## config.mk

```make
export PLATFORM = ihp-sg13g2
export DESIGN_NAME = io_request_arbiter_flat
export DESIGN_NICKNAME = d
export VERILOG_FILES = /design/src/rtl/io_request_arbiter_pkg.sv /design/src/rtl/io_request_arbiter_if.sv /design/src/rtl/io_request_arbiter_rr_select.sv /design/src/rtl/io_request_arbiter.sv /design/src/flat_wrapper.sv
export SDC_FILE = /design/constraint.sdc
export NUM_CORES = 1
export LEC_CHECK = 0
export BUFFER_PORTS_ARGS = -buffer_cell sg13g2_buf_2
export CAP_MARGIN = 5
export CORE_ASPECT_RATIO = 0.7
export CORE_UTILIZATION = 43
export DETAILED_ROUTE_END_ITERATION = 16
export GPL_ROUTABILITY_DRIVEN = 1
export PLACE_DENSITY_LB_ADDON = 0.1
export SLEW_MARGIN = 10
export SYNTH_ARGS = -nofsm -noshare
export SYNTH_HDL_FRONTEND = slang
export SYNTH_SLANG_ARGS = --single-unit
```

## constraint.sdc

```tcl
create_clock -name clk -period 3.05 [get_ports clk]
set_input_delay 0.61 -clock clk [delete_from_list [all_inputs] [get_ports clk]]
set_output_delay 0.61 -clock clk [all_outputs]
set_load 0.05 [all_outputs]
```

## src/rtl/io_request_arbiter_pkg.sv

```systemverilog
// Shared definitions for the I/O request arbiter and other shared-port arbiters.
// Holds bus widths and the helper that sizes requester index fields.
package io_request_arbiter_pkg;

    localparam int IO_ADDR_WIDTH = 32;
    localparam int IO_DATA_WIDTH = 32;

    // A single requester still needs a 1-bit index field.
    function automatic int sel_width(input int n);
        return (n > 1) ? $clog2(n) : 1;
    endfunction

endpackage

```

## src/rtl/io_request_arbiter_if.sv

```systemverilog
// Bundles the core request, I/O bus and response signals of the arbiter.
// master = arbiter side, slave = cores/bus-target side.
interface io_request_arbiter_if
    import io_request_arbiter_pkg::*;
#(
    parameter int NUM_REQUESTERS   = 4,
    parameter int THREAD_IDX_WIDTH = 2
);
    localparam int RW = sel_width(NUM_REQUESTERS);

    logic [NUM_REQUESTERS-1:0]                        req_valid;
    logic [NUM_REQUESTERS-1:0]                        req_store;
    logic [NUM_REQUESTERS-1:0][IO_ADDR_WIDTH-1:0]     req_address;
    logic [NUM_REQUESTERS-1:0][IO_DATA_WIDTH-1:0]     req_write_data;
    logic [NUM_REQUESTERS-1:0][THREAD_IDX_WIDTH-1:0]  req_thread;
    logic [NUM_REQUESTERS-1:0]                        req_ready;

    logic                      bus_write_en;
    logic                      bus_read_en;
    logic [IO_ADDR_WIDTH-1:0]  bus_address;
    logic [IO_DATA_WIDTH-1:0]  bus_write_data;
    logic [IO_DATA_WIDTH-1:0]  bus_read_data;
    logic                      bus_complete;

    logic                         rsp_valid;
    logic [RW-1:0]                rsp_core;
    logic [THREAD_IDX_WIDTH-1:0]  rsp_thread;
    logic [IO_DATA_WIDTH-1:0]     rsp_read_data;
    logic                         rsp_error;

    modport master (
        input  req_valid, req_store, req_address, req_write_data, req_thread,
        output req_ready,
        output bus_write_en, bus_read_en, bus_address, bus_write_data,
        input  bus_read_data, bus_complete,
        output rsp_valid, rsp_core, rsp_thread, rsp_read_data, rsp_error
    );

    modport slave (
        output req_valid, req_store, req_address, req_write_data, req_thread,
        input  req_ready,
        input  bus_write_en, bus_read_en, bus_address, bus_write_data,
        output bus_read_data, bus_complete,
        input  rsp_valid, rsp_core, rsp_thread, rsp_read_data, rsp_error
    );

endinterface

```

## src/rtl/io_request_arbiter_rr_select.sv

```systemverilog
// Combinational round-robin picker: first set request after last_grant, wrapping.
// Kept generic so other shared-port arbiters can reuse it.
module io_rr_select
    import io_request_arbiter_pkg::*;
#(
    parameter  int NUM_REQUESTERS = 4,
    localparam int RW             = sel_width(NUM_REQUESTERS)
) (
    input  logic [NUM_REQUESTERS-1:0] req,
    input  logic [RW-1:0]             last_grant,
    output logic [NUM_REQUESTERS-1:0] grant,
    output logic [RW-1:0]             grant_idx,
    output logic                      any_valid
);

    always_comb begin
        int j;
        grant     = '0;
        grant_idx = '0;
        any_valid = 1'b0;
        j         = 0;
        for (int i = 1; i <= NUM_REQUESTERS; i++) begin
            j = int'(last_grant) + i;
            if (j >= NUM_REQUESTERS) j = j - NUM_REQUESTERS;
            if (!any_valid && req[j]) begin
                any_valid = 1'b1;
                grant[j]  = 1'b1;
                grant_idx = RW'(j);
            end
        end
    end

endmodule

```

## src/rtl/io_request_arbiter.sv

```systemverilog
// Shares the single I/O bus among cores: round-robin grant, one transaction in
// flight, timeout protection and a tagged response broadcast to all cores.
module io_request_arbiter
    import io_request_arbiter_pkg::*;
#(
    parameter int NUM_REQUESTERS   = 4,
    parameter int THREAD_IDX_WIDTH = 2,
    parameter int TIMEOUT_CYCLES   = 1024
) (
    input  logic                 clk,
    input  logic                 reset,
    io_request_arbiter_if.master io
);

    localparam int RW = sel_width(NUM_REQUESTERS);
    localparam int CW = $clog2(TIMEOUT_CYCLES + 1);
    localparam logic [CW-1:0] LAST_WAIT = CW'(TIMEOUT_CYCLES - 1);

    typedef enum logic [1:0] {IDLE, ISSUE, WAIT, RESPOND} io_arb_state_t;

    io_arb_state_t state, next_state;

    logic [RW-1:0]               last_grant;
    logic [RW-1:0]               grant_idx;
    logic [NUM_REQUESTERS-1:0]   grant_oh;
    logic                        any_valid;
    logic [RW-1:0]               core_q;
    logic [THREAD_IDX_WIDTH-1:0] thread_q;
    logic                        store_q;
    logic [CW-1:0]               count;
    logic                        take_grant;
    logic                        finish;
    logic                        timed_out;

    io_rr_select #(.NUM_REQUESTERS(NUM_REQUESTERS)) u_select (
        .req        (io.req_valid),
        .last_grant (last_grant),
        .grant      (grant_oh),
        .grant_idx  (grant_idx),
        .any_valid  (any_valid)
    );

    always_comb begin
        next_state = state;
        take_grant = 1'b0;
        finish     = 1'b0;
        timed_out  = 1'b0;
        case (state)
            IDLE: begin
                if (any_valid) begin
                    take_grant = 1'b1;
                    next_state = ISSUE;
                end
            end
            ISSUE: next_state = WAIT;
            WAIT: begin
                // A completion arriving on the last wait cycle beats the timeout.
                if (io.bus_complete) begin
                    finish     = 1'b1;
                    next_state = RESPOND;
                end else if (count == LAST_WAIT) begin
                    finish     = 1'b1;
                    timed_out  = 1'b1;
                    next_state = RESPOND;
                end
            end
            RESPOND: next_state = IDLE;
            default: next_state = IDLE;
        endcase
    end

    assign io.req_ready  = (take_grant && !reset) ? grant_oh : '0;
    assign io.rsp_core   = core_q;
    assign io.rsp_thread = thread_q;

    always_ff @(posedge clk or posedge reset) begin
        if (reset) state <= IDLE;
        else       state <= next_state;
    end

    always_ff @(posedge clk or posedge reset) begin
        if (reset) begin
            last_grant        <= RW'(NUM_REQUESTERS - 1);
            core_q            <= '0;
            thread_q          <= '0;
            store_q           <= 1'b0;
            count             <= '0;
            io.bus_write_en   <= 1'b0;
            io.bus_read_en    <= 1'b0;
            io.bus_address    <= '0;
            io.bus_write_data <= '0;
            io.rsp_valid      <= 1'b0;
            io.rsp_read_data  <= '0;
            io.rsp_error      <= 1'b0;
        end else begin
            io.bus_write_en <= take_grant &  io.req_store[grant_idx];
            io.bus_read_en  <= take_grant & ~io.req_store[grant_idx];
            io.rsp_valid    <= finish;
            if (take_grant) begin
                last_grant        <= grant_idx;
                core_q            <= grant_idx;
                thread_q          <= io.req_thread[grant_idx];
                store_q           <= io.req_store[grant_idx];
                io.bus_address    <= io.req_address[grant_idx];
                io.bus_write_data <= io.req_write_data[grant_idx];
            end
            if (state == ISSUE)
                count <= '0;
            else if (state == WAIT && !finish)
                count <= count + CW'(1);
            // Stores and timeouts return zero data so cores never see bus garbage.
            if (finish) begin
                io.rsp_error     <= timed_out;
                io.rsp_read_data <= (timed_out || store_q) ? '0 : io.bus_read_data;
            end
        end
    end

endmodule

```

## src/flat_wrapper.sv

```systemverilog
// flat-port wrapper written by rule: the top's interface ports become plain ports
module io_request_arbiter_flat import io_request_arbiter_pkg::*;
#(
    parameter int NUM_REQUESTERS   = 4,
    parameter int THREAD_IDX_WIDTH = 2,
    parameter int TIMEOUT_CYCLES   = 1024
)
  (clk, reset, io_req_valid, io_req_store, io_req_address, io_req_write_data, io_req_thread, io_req_ready, io_bus_write_en, io_bus_read_en, io_bus_address, io_bus_write_data, io_bus_read_data, io_bus_complete, io_rsp_valid, io_rsp_core, io_rsp_thread, io_rsp_read_data, io_rsp_error);
  io_request_arbiter_if #(.NUM_REQUESTERS(NUM_REQUESTERS), .THREAD_IDX_WIDTH(THREAD_IDX_WIDTH)) io_i ();
  input  logic clk;
  input  logic reset;
  input wire logic [$bits(io_i.req_valid)-1:0] io_req_valid;
  input wire logic [$bits(io_i.req_store)-1:0] io_req_store;
  input wire logic [$bits(io_i.req_address)-1:0] io_req_address;
  input wire logic [$bits(io_i.req_write_data)-1:0] io_req_write_data;
  input wire logic [$bits(io_i.req_thread)-1:0] io_req_thread;
  output wire logic [$bits(io_i.req_ready)-1:0] io_req_ready;
  output wire logic [$bits(io_i.bus_write_en)-1:0] io_bus_write_en;
  output wire logic [$bits(io_i.bus_read_en)-1:0] io_bus_read_en;
  output wire logic [$bits(io_i.bus_address)-1:0] io_bus_address;
  output wire logic [$bits(io_i.bus_write_data)-1:0] io_bus_write_data;
  input wire logic [$bits(io_i.bus_read_data)-1:0] io_bus_read_data;
  input wire logic [$bits(io_i.bus_complete)-1:0] io_bus_complete;
  output wire logic [$bits(io_i.rsp_valid)-1:0] io_rsp_valid;
  output wire logic [$bits(io_i.rsp_core)-1:0] io_rsp_core;
  output wire logic [$bits(io_i.rsp_thread)-1:0] io_rsp_thread;
  output wire logic [$bits(io_i.rsp_read_data)-1:0] io_rsp_read_data;
  output wire logic [$bits(io_i.rsp_error)-1:0] io_rsp_error;
  assign io_i.req_valid = io_req_valid;
  assign io_i.req_store = io_req_store;
  assign io_i.req_address = io_req_address;
  assign io_i.req_write_data = io_req_write_data;
  assign io_i.req_thread = io_req_thread;
  assign io_req_ready = io_i.req_ready;
  assign io_bus_write_en = io_i.bus_write_en;
  assign io_bus_read_en = io_i.bus_read_en;
  assign io_bus_address = io_i.bus_address;
  assign io_bus_write_data = io_i.bus_write_data;
  assign io_i.bus_read_data = io_bus_read_data;
  assign io_i.bus_complete = io_bus_complete;
  assign io_rsp_valid = io_i.rsp_valid;
  assign io_rsp_core = io_i.rsp_core;
  assign io_rsp_thread = io_i.rsp_thread;
  assign io_rsp_read_data = io_i.rsp_read_data;
  assign io_rsp_error = io_i.rsp_error;
  io_request_arbiter #(.NUM_REQUESTERS(NUM_REQUESTERS), .THREAD_IDX_WIDTH(THREAD_IDX_WIDTH), .TIMEOUT_CYCLES(TIMEOUT_CYCLES)) u_core (.clk(clk), .reset(reset), .io(io_i));
endmodule
```

# Word level (Yosys, flattened, before mapping)
# Cells that the tools add are included.
classes:
  eq_ne: 6
  bitwise_logic: 6
  n_reduce_logical: 18
  order_cmp: 13
  muxes: 59
  addsub: 9
ops:
  columns: ["cell", "count"]
  rows:
  - ["two-way mux 32 bit", 7]
  - ["binary-select mux 32 bit (select 2 bit)", 2]
  - ["greater-or-equal comparator 32 x 1 -> 1 bit, second input constant", 4]
  - ["less-than comparator 32 x 4 -> 1 bit, second input constant", 4]
  - ["greater-or-equal comparator 32 x 4 -> 1 bit, second input constant", 1]
  - ["subtractor 32 x 4 -> 32 bit, second input constant", 1]
  - ["two-way mux 1 bit", 24]
  - ["two-way mux 11 bit", 2]
  - ["two-way mux 4 bit", 5]
  - ["two-way mux 2 bit", 8]
  - ["bitwise OR 4 bit", 3]
  - ["adder 11 x 1 -> 11 bit, second input constant", 1]
  - ["== test 11 x 10 -> 1 bit, second input constant", 1]
  - ["binary-select mux 1 bit (select 2 bit)", 5]
  - ["logical AND 1 bit", 9]
  - ["demux 1 bit (select 2 bit)", 4]
  - ["case mux 2 bit (4 select lines)", 1]
  - ["subtractor 3 x 3 -> 4 bit, second input constant", 2]
  - ["adder 2 x 2 -> 3 bit, second input constant", 2]
  - ["greater-or-equal comparator 3 bit, second input constant", 2]
  - ["logical NOT 1 bit", 5]
  - ["subtractor 4 x 3 -> 5 bit, second input constant", 1]
  - ["adder 2 x 3 -> 4 bit, second input constant", 1]
  - ["binary-select mux 2 bit (select 2 bit)", 1]
  - ["other kinds (13)", 15]
totals:
  output_inout_bits: 108
  regBits: 120
  input_bits: 307
  word_cells: 124

# Longest topological paths before layout
# Gate-level depths: netlist of the first run.
depth:
  ltp_word: 20
  ltp_mapped: 11
  ltp_nobuf: 6

# Cells and area by module
# From an unflattened synthesis of the first run, not the netlist that was laid out.
unflattened:
  hier_cells: 512
  hier_area_um2: 12167.2
by_module_without_submodules:
  columns: ["mod", "area_each_um2", "instances", "cells_per_inst", "seq_area_each_um2"]
  rows:
  - ["io_request_arbiter", 11828.0, 1, 474, 5878.7]
  - ["io_rr_select", 339.3, 1, 38, 0.0]

# Worst setup path before layout of the first run
# OpenSTA, ideal clock, no wires.
synth_path:
  kind: "input -> output"
  from: "input io_req_valid[1]"
  to: "output io_req_ready[0]"
  arrival_ns: 1.416
  path_slack_ns: 1.024
  required_ns: 2.440
  stages: 7
  path_buffers: 2
  cell_sequence: "buf_8 -> or2_1 -> nor3_1 -> or3_1 -> buf_2 -> nor2_1 -> and4_1"
synth_via:
  elab_chain_len: 17
  elab_cells_between_ends: 33
  classes_between: "23 x mux; 3 x bitwise; 7 x reduce/logical"
synth_rtl:
  columns: ["item", "line", "source"]
  rows:
  - ["from (decl)", "flat_wrapper.sv:12", "input wire logic [$bits(io_i.req_valid)-1:0] io_req_valid;"]
  - ["binary-select mux 1 bit (select 2 bit)", "io_request_arbiter_rr_select.sv:25", "if (!any_valid && req[j]) begin"]
  - ["two-way mux 1 bit (implied by the code) (2 in a row)", "io_request_arbiter_rr_select.sv:25", null]
  - ["two-way mux 1 bit", "io_request_arbiter_rr_select.sv:25", null]
  - ["logical NOT 1 bit", "io_request_arbiter_rr_select.sv:25", null]
  - ["logical AND 1 bit", "io_request_arbiter_rr_select.sv:25", null]
  - ["two-way mux 1 bit", "io_request_arbiter_rr_select.sv:25", null]
  - ["logical NOT 1 bit", "io_request_arbiter_rr_select.sv:25", null]
  - ["logical AND 1 bit", "io_request_arbiter_rr_select.sv:25", null]
  - ["two-way mux 1 bit", "io_request_arbiter_rr_select.sv:25", null]
  - ["logical NOT 1 bit", "io_request_arbiter_rr_select.sv:25", null]
  - ["logical AND 1 bit", "io_request_arbiter_rr_select.sv:25", null]
  - ["two-way mux 1 bit", "io_request_arbiter_rr_select.sv:25", null]
  - ["two-way mux 1 bit", "io_request_arbiter.sv:50", "if (any_valid) begin"]
  - ["two-way mux 1 bit", "io_request_arbiter.sv:48", "case (state)"]
  - ["logical AND 1 bit", "io_request_arbiter.sv:72", "assign io.req_ready = (take_grant && !reset) ? grant_oh : '0;"]
  - ["two-way mux 4 bit *", "io_request_arbiter.sv:72", null]
  - ["to (decl)", "flat_wrapper.sv:17", "output wire logic [$bits(io_i.req_ready)-1:0] io_req_ready;"]
# Every way passes the cells marked *; elsewhere a longest branch is shown, timed or not. The select of a mux whose other input is x is not followed.

# Worst setup path in the final report of the first run
layout_path:
  from: "input io_req_valid[1]"
  to: "output io_req_ready[2]"
# Same word-level chain as after synthesis.

==> results of run 1 <==
## layout by cell type (no fill, tap or decap)
master and instances:
a21o_1 4, a21oi_1 8, a221oi_1 1, a22oi_1 99
and2_1 2, and3_1 4, and4_1 2, buf_1 86
buf_16 16, buf_2 418, buf_8 34, dfrbpq_1 120
inv_1 114, inv_2 2, mux2_1 133, mux4_1 1
nand2_1 7, nand2b_1 6, nand3_1 5, nand3b_1 1
nand4_1 1, nor2_1 16, nor2_2 1, nor2b_1 3
nor3_1 8, nor4_1 2, o21ai_1 76, or2_1 2
or3_1 2, xnor2_1 4, xor2_1 2
## state kept, by name, summed over array words and instances, names as in the netlist
register,count
u_core.io.rsp_core,2
u_core.last_grant,2
u_core.io.rsp_error,1
u_core.io.bus_read_en,1
u_core.state,2
u_core.io.rsp_valid,1
u_core.io.rsp_read_data,32
u_core.store_q,1
u_core.io.bus_write_data,32
u_core.io.bus_address,32
u_core.count,11
u_core.io.rsp_thread,2
u_core.io.bus_write_en,1
## cell type report
cell class,instances,area [µm²],share of cell area (%)
Multi-Input combinational cell,390,5010,28.7
Clock buffer,49,1500,8.61
Sequential cell,120,5880,33.7
Timing Repair Buffer,505,4440,25.4
Clock inverter,8,43.5,0.249
Inverter,108,591,3.39
## worst paths after layout
kind	end	slack, ps	cells after the start
hold reg to reg	u_core.io.rsp_error	280	2
hold / removal	u_core.io.rsp_error	280	2
setup / recovery	io_req_ready[2]	810	7
setup reg to reg	u_core.io.bus_address[24]	1210	9
min in group asynchronous	u_core.count[4]	600	2
max in group asynchronous	u_core.io.bus_address[0]	1660	5
## report_power, final
group / total [mW] / switching [mW] / internal [mW]
logic: 3.77 / 2.38 / 1.39
clock network: 2.17 / 0.615 / 1.56
registers: 3.37 / 0.243 / 3.13
## cells in the mapped netlist (3+ instances only)
library cell  number
buf_4             10
nand2_1            7
inv_1            106
o21ai_1           76
nand2b_1           6
a22oi_1           99
buf_8             13
nor3_1             8
buf_16             3
nor2_1            16
buf_2             18
xnor2_1            4
a21o_1             4
nand3_1            5
mux2_1           133
buf_1              9
nor2b_1            3
and3_1             4
a21oi_1            8
dfrbpq_1         120
## worst reg2reg max path, stage by stage, from the launching register on
cell and delay (ps):
dfrbpq_1 230, inv_1 130, nand3_1 100, a21oi_1 250, buf_8 170, buf_1 170, buf_1 250, mux2_1 210
a22oi_1 110, o21ai_1 90
## kinds of logic (layout without fill, tap and decap cells)
kind of cell    Yosys count  count (layout)  share of synthesized area [%]
compound gates          188             188                           15.5
buf+inv                 161             670                           11.5
mux                     134             134                           19.9
flops                   120             120                           47.8
simple gates             62              62                           4.59
xor+xnor                  6               6                          0.709
## metal layers
| metal | global-route usage (%) | vias up |
|---|---|---|
| Metal1 | - | 3463 |
| Metal2 | 26.1 | 3038 |
| Metal3 | 19.1 | 40 |
| Metal4 | 0 | 0 |
| Metal5 | 0 | - |
## through the flow
stage	std cells	instance area [µm²]
finish	1180	17500
global route	1180	17500
CTS	1180	17500
detailed placement	1123	15900
global placement	1123	15900
floorplan	671	12300
==> flow_summary.toml, run 1 <==
[power]
vdd.ir_drop.worst_v = 0.00854
p_per_area_mw_per_mm2 = 533
power_mw = 9.32
p_leak_nw = 808

[setup_path]
cp_cell_sequence = "buf_2 -> or2_1 -> nor3_1 -> or3_1 -> nor2_1 -> and4_1 -> buf_2"
end_kind = "output pin"
cp-startpoint = "io_req_valid[1]"
cp_slowest_cell = "or3_1"
critPathMostFrequentCell = "buf_2"
required_ps = 2440
crit_type = "in2out"
crit_family = "simple AND/OR/NAND/NOR gates"
path_buf_inv = 2
critPathMaxFanout = 7
rr_startpoint = "u_core.last_grant[1]"
critical_path_arrival_ps = 1630
slowest_delay_ps = 230
start_kind = "input pin"

[sta]
post-route-period-util_pct = 73.5
period_needed_ps = 2240
worst_pin_slew_ps = 553
setup_violations = 0
hold_viol = 0
timing.fmax_ghz = 0.446
slew_headroom_pct = 78.0
layout_setup_ws_ps = 810
clock_skew_ps = 5.79
fanout_violations = 1
setup_tns_ps = 0
maxSlewViolCount = 0
whs_ps = 283
rsz0062_at_grt = "false"

[cts]
clockBufferDepth = 3
cts_resized = 0
h-tree-depth = 5
cts-root-buf = "buf_8"
clk_latency_ps = 360
cts_hold_buf = 0
path_clk_slew_ps = 20
cts_buffers = 49
cts.sinks = 120
postCtsSetupRepairBufs = 0
cts_tree = "built"

[logic_synthesis]
ys_seq_area_share_pct = 47.8
syn_nets = 978
syn-cell-area_mm2 = 0.0123
synth_cell_types = 32
synthCells = 671
ys_seq_elements = 120
synth_top_area_share_pct = 47.8
synthFlopType = "dfrbpq_1"
syn_area_per_cell_um2 = 18.3
synth_area_leaders = "dfrbpq_1, mux2_1, a22oi_1, o21ai_1, inv_1"
synth_top_area_cell = "dfrbpq_1"
synth_warnings = 1

[hold_path]
hp-class = "reg2reg"
min-delay-start = "u_core.io.rsp_error"

[floorplan]
ios = 415
coreArea_mm2 = 0.0282
initial_core_util_pct = 43.6
die_h_um = 176
rows = 37
die_area_mm2 = 0.0418
num_tap_cells = 0
die_w_um = 237

[placed_design]
hpwl_um = 30600
post-place-ws_ps = 683
routabilityCongestion = 0.609
port_buffers = 414

[grt]
grt_pass1_wl_um = 52700
grt_usage_pct = 11.2
antenna_found_initial = 0
grt_max_degree = 17
grt_pass1_vias = 7248
gr-total-overflow = 0

[final_layout]
syn_to_final_growth_pct = 42.1
drive_gt1_share_pct = 39.9
post-route-util_pct = 61.9
fill_cells = 1480
finalNetCount = 1481
diodes = 0

[drt]
viasPerCell = 5.54
metal2Wirelength_um = 19500
vias = 6541
drc = 0
first_pass_iters = 4
initialDrtViolationCount = 268
wl_metal4_um = 160
ant_nets = 0
metal3RoutedLength_um = 17100
highest_layer = "Metal4"
wire_per_inst_um = 31.2
wirelength_um = 36800

[run_status]
status = "complete, but fails checks"
violations = "max-fanout violations"

[flow_run]
drv_cap = 0
(Power assumes the default switching activity.)
==> run 2: changes to the inputs <==
==> constraint.sdc (replaced) <==
create_clock -name clk -period 1.95 [get_ports clk]
set_input_delay 0.39 -clock clk [delete_from_list [all_inputs] [get_ports clk]]
set_output_delay 0.39 -clock clk [all_outputs]
set_load 0.05 [all_outputs]
==> flow_summary.toml, run 2 (synthesis gave the netlist of run 1 again) <==
[power]
p_leak_nw = 798
vdd.ir_drop.worst_v = 0.0125
p_per_area_mw_per_mm2 = 828
power_mw = 14.6

[drt]
first_pass_iters = 4
viasPerCell = 5.58
vias = 6673
wire_per_inst_um = 30.6
wl_metal4_um = 608
metal2Wirelength_um = 18900
drc = 0
metal3RoutedLength_um = 17000
initialDrtViolationCount = 304
ant_nets = 0
wirelength_um = 36600

[floorplan]
die_area_mm2 = 0.0418
rows = 37
die_w_um = 237
ios = 415
initial_core_util_pct = 43.6
die_h_um = 176
coreArea_mm2 = 0.0282
num_tap_cells = 0

[cts]
cts_hold_buf = 0
postCtsSetupRepairBufs = 0
clockBufferDepth = 3
cts_tree = "built"
cts-root-buf = "buf_8"
h-tree-depth = 5
path_clk_slew_ps = 20
clk_latency_ps = 360
cts_resized = 0
cts.sinks = 120
cts_buffers = 49

[sta]
hold_viol = 0
rsz0062_at_grt = "false"
timing.fmax_ghz = 0.572
slew_headroom_pct = 84.3
setup_tns_ps = 0
post-route-period-util_pct = 89.7
setup_violations = 0
worst_pin_slew_ps = 394
clock_skew_ps = 7.59
fanout_violations = 1
maxSlewViolCount = 0
period_needed_ps = 1750

[final_layout]
drive_gt1_share_pct = 40.6
diodes = 0
fin_cells = 1196
final_common_cell = "buf_2"
reg_top3 = "u_core.io.bus_address x32, u_core.io.bus_write_data x32, u_core.io.rsp_read_data x32"
finalNetCount = 1497
syn_to_final_growth_pct = 43.5
final_cell_mix = "buf_2, mux2_1, dfrbpq_1, inv_1, a22oi_1"

[flow_run]
drv_cap = 0

[grt]
grt_pass1_vias = 7265
grt_pass1_wl_um = 52500
gr-total-overflow = 0
grt_usage_pct = 11.2
grt_max_degree = 17
antenna_found_initial = 0

[run_status]
status = "complete, but fails checks"
violations = "max-fanout violations"

[placed_design]
dp_cells = 1139
port_buffers = 414
routabilityCongestion = 0.622
hpwl_um = 30900

[setup_path]
crit_type = "in2out"
end_kind = "output pin"
critPathMaxFanout = 7
start_kind = "input pin"
critical_path_arrival_ps = 1360
required_ps = 1560

[hold_path]
hp-class = "in2reg"
-- run 2: layer usage --
metal | share of wire [%] | vias to the layer above | GRT usage [%]
Metal1 | - | 3501 | -
Metal2 | 52 | 3106 | 26.0
Metal3 | 47 | 66 | 19.2
Metal4 | 1.7 | 0 | 0
Metal5 | 0 | - | 0
-- run 2: cell type report --
type,count,area (µm²)
clock buffers,49,1500
clock inverters,8,43.5
fillers,1464,10600
inverters,108,593
multi-input cells,390,5010
flip-flops and latches,120,5880
repair buffers,521,4610
-- run 2: worst paths after layout --
path / from / to / slack (ps) / depth (start not counted)
worst min-delay path: io_bus_read_data[21] / u_core.io.rsp_read_data[21] / 210 / 3
min in group asynchronous: reset / u_core.count[3] / 460 / 3
max in group asynchronous: reset / u_core.io.rsp_valid / 1070 / 4
worst max register to register: u_core.count[3] / u_core.io.rsp_read_data[19] / 430 / 6
worst max-delay path: io_req_valid[1] / io_req_ready[2] / 200 / 7
worst min register to register: u_core.count[10] / u_core.count[10] / 290 / 2
-- run 2: power breakdown --
| part | switching, mW | total [mW] | internal, mW |
|---|---|---|---|
| clock | 0.945 | 3.38 | 2.44 |
| sequential | 0.366 | 5.26 | 4.90 |
| combinational | 3.71 | 5.96 | 2.25 |
-- run 2: stage by stage --
| stage | hold WS (ps) | instance area (µm²) | utilization (%) | worst slack, ps |
|---|---|---|---|---|
| 2_1_floorplan | 260 | 12300 | - | 300 |
| 3_3_place_gp | 277 | 16100 | 57.1 | 214 |
| 3_5_place_dp | 281 | 16100 | 57.1 | 199 |
| 4_1_cts | 181 | 17600 | 62.6 | 195 |
| 5_1_grt | 174 | 17600 | 62.6 | 136 |
| 6_report | 205 | 17600 | 62.6 | 200 |
-- run 2: critical path, stage by stage --
cell    delay, ps
buf_2          90
or2_1         100
nor3_1         50
or3_1         210
nor2_1        170
and4_1        190
buf_2         150
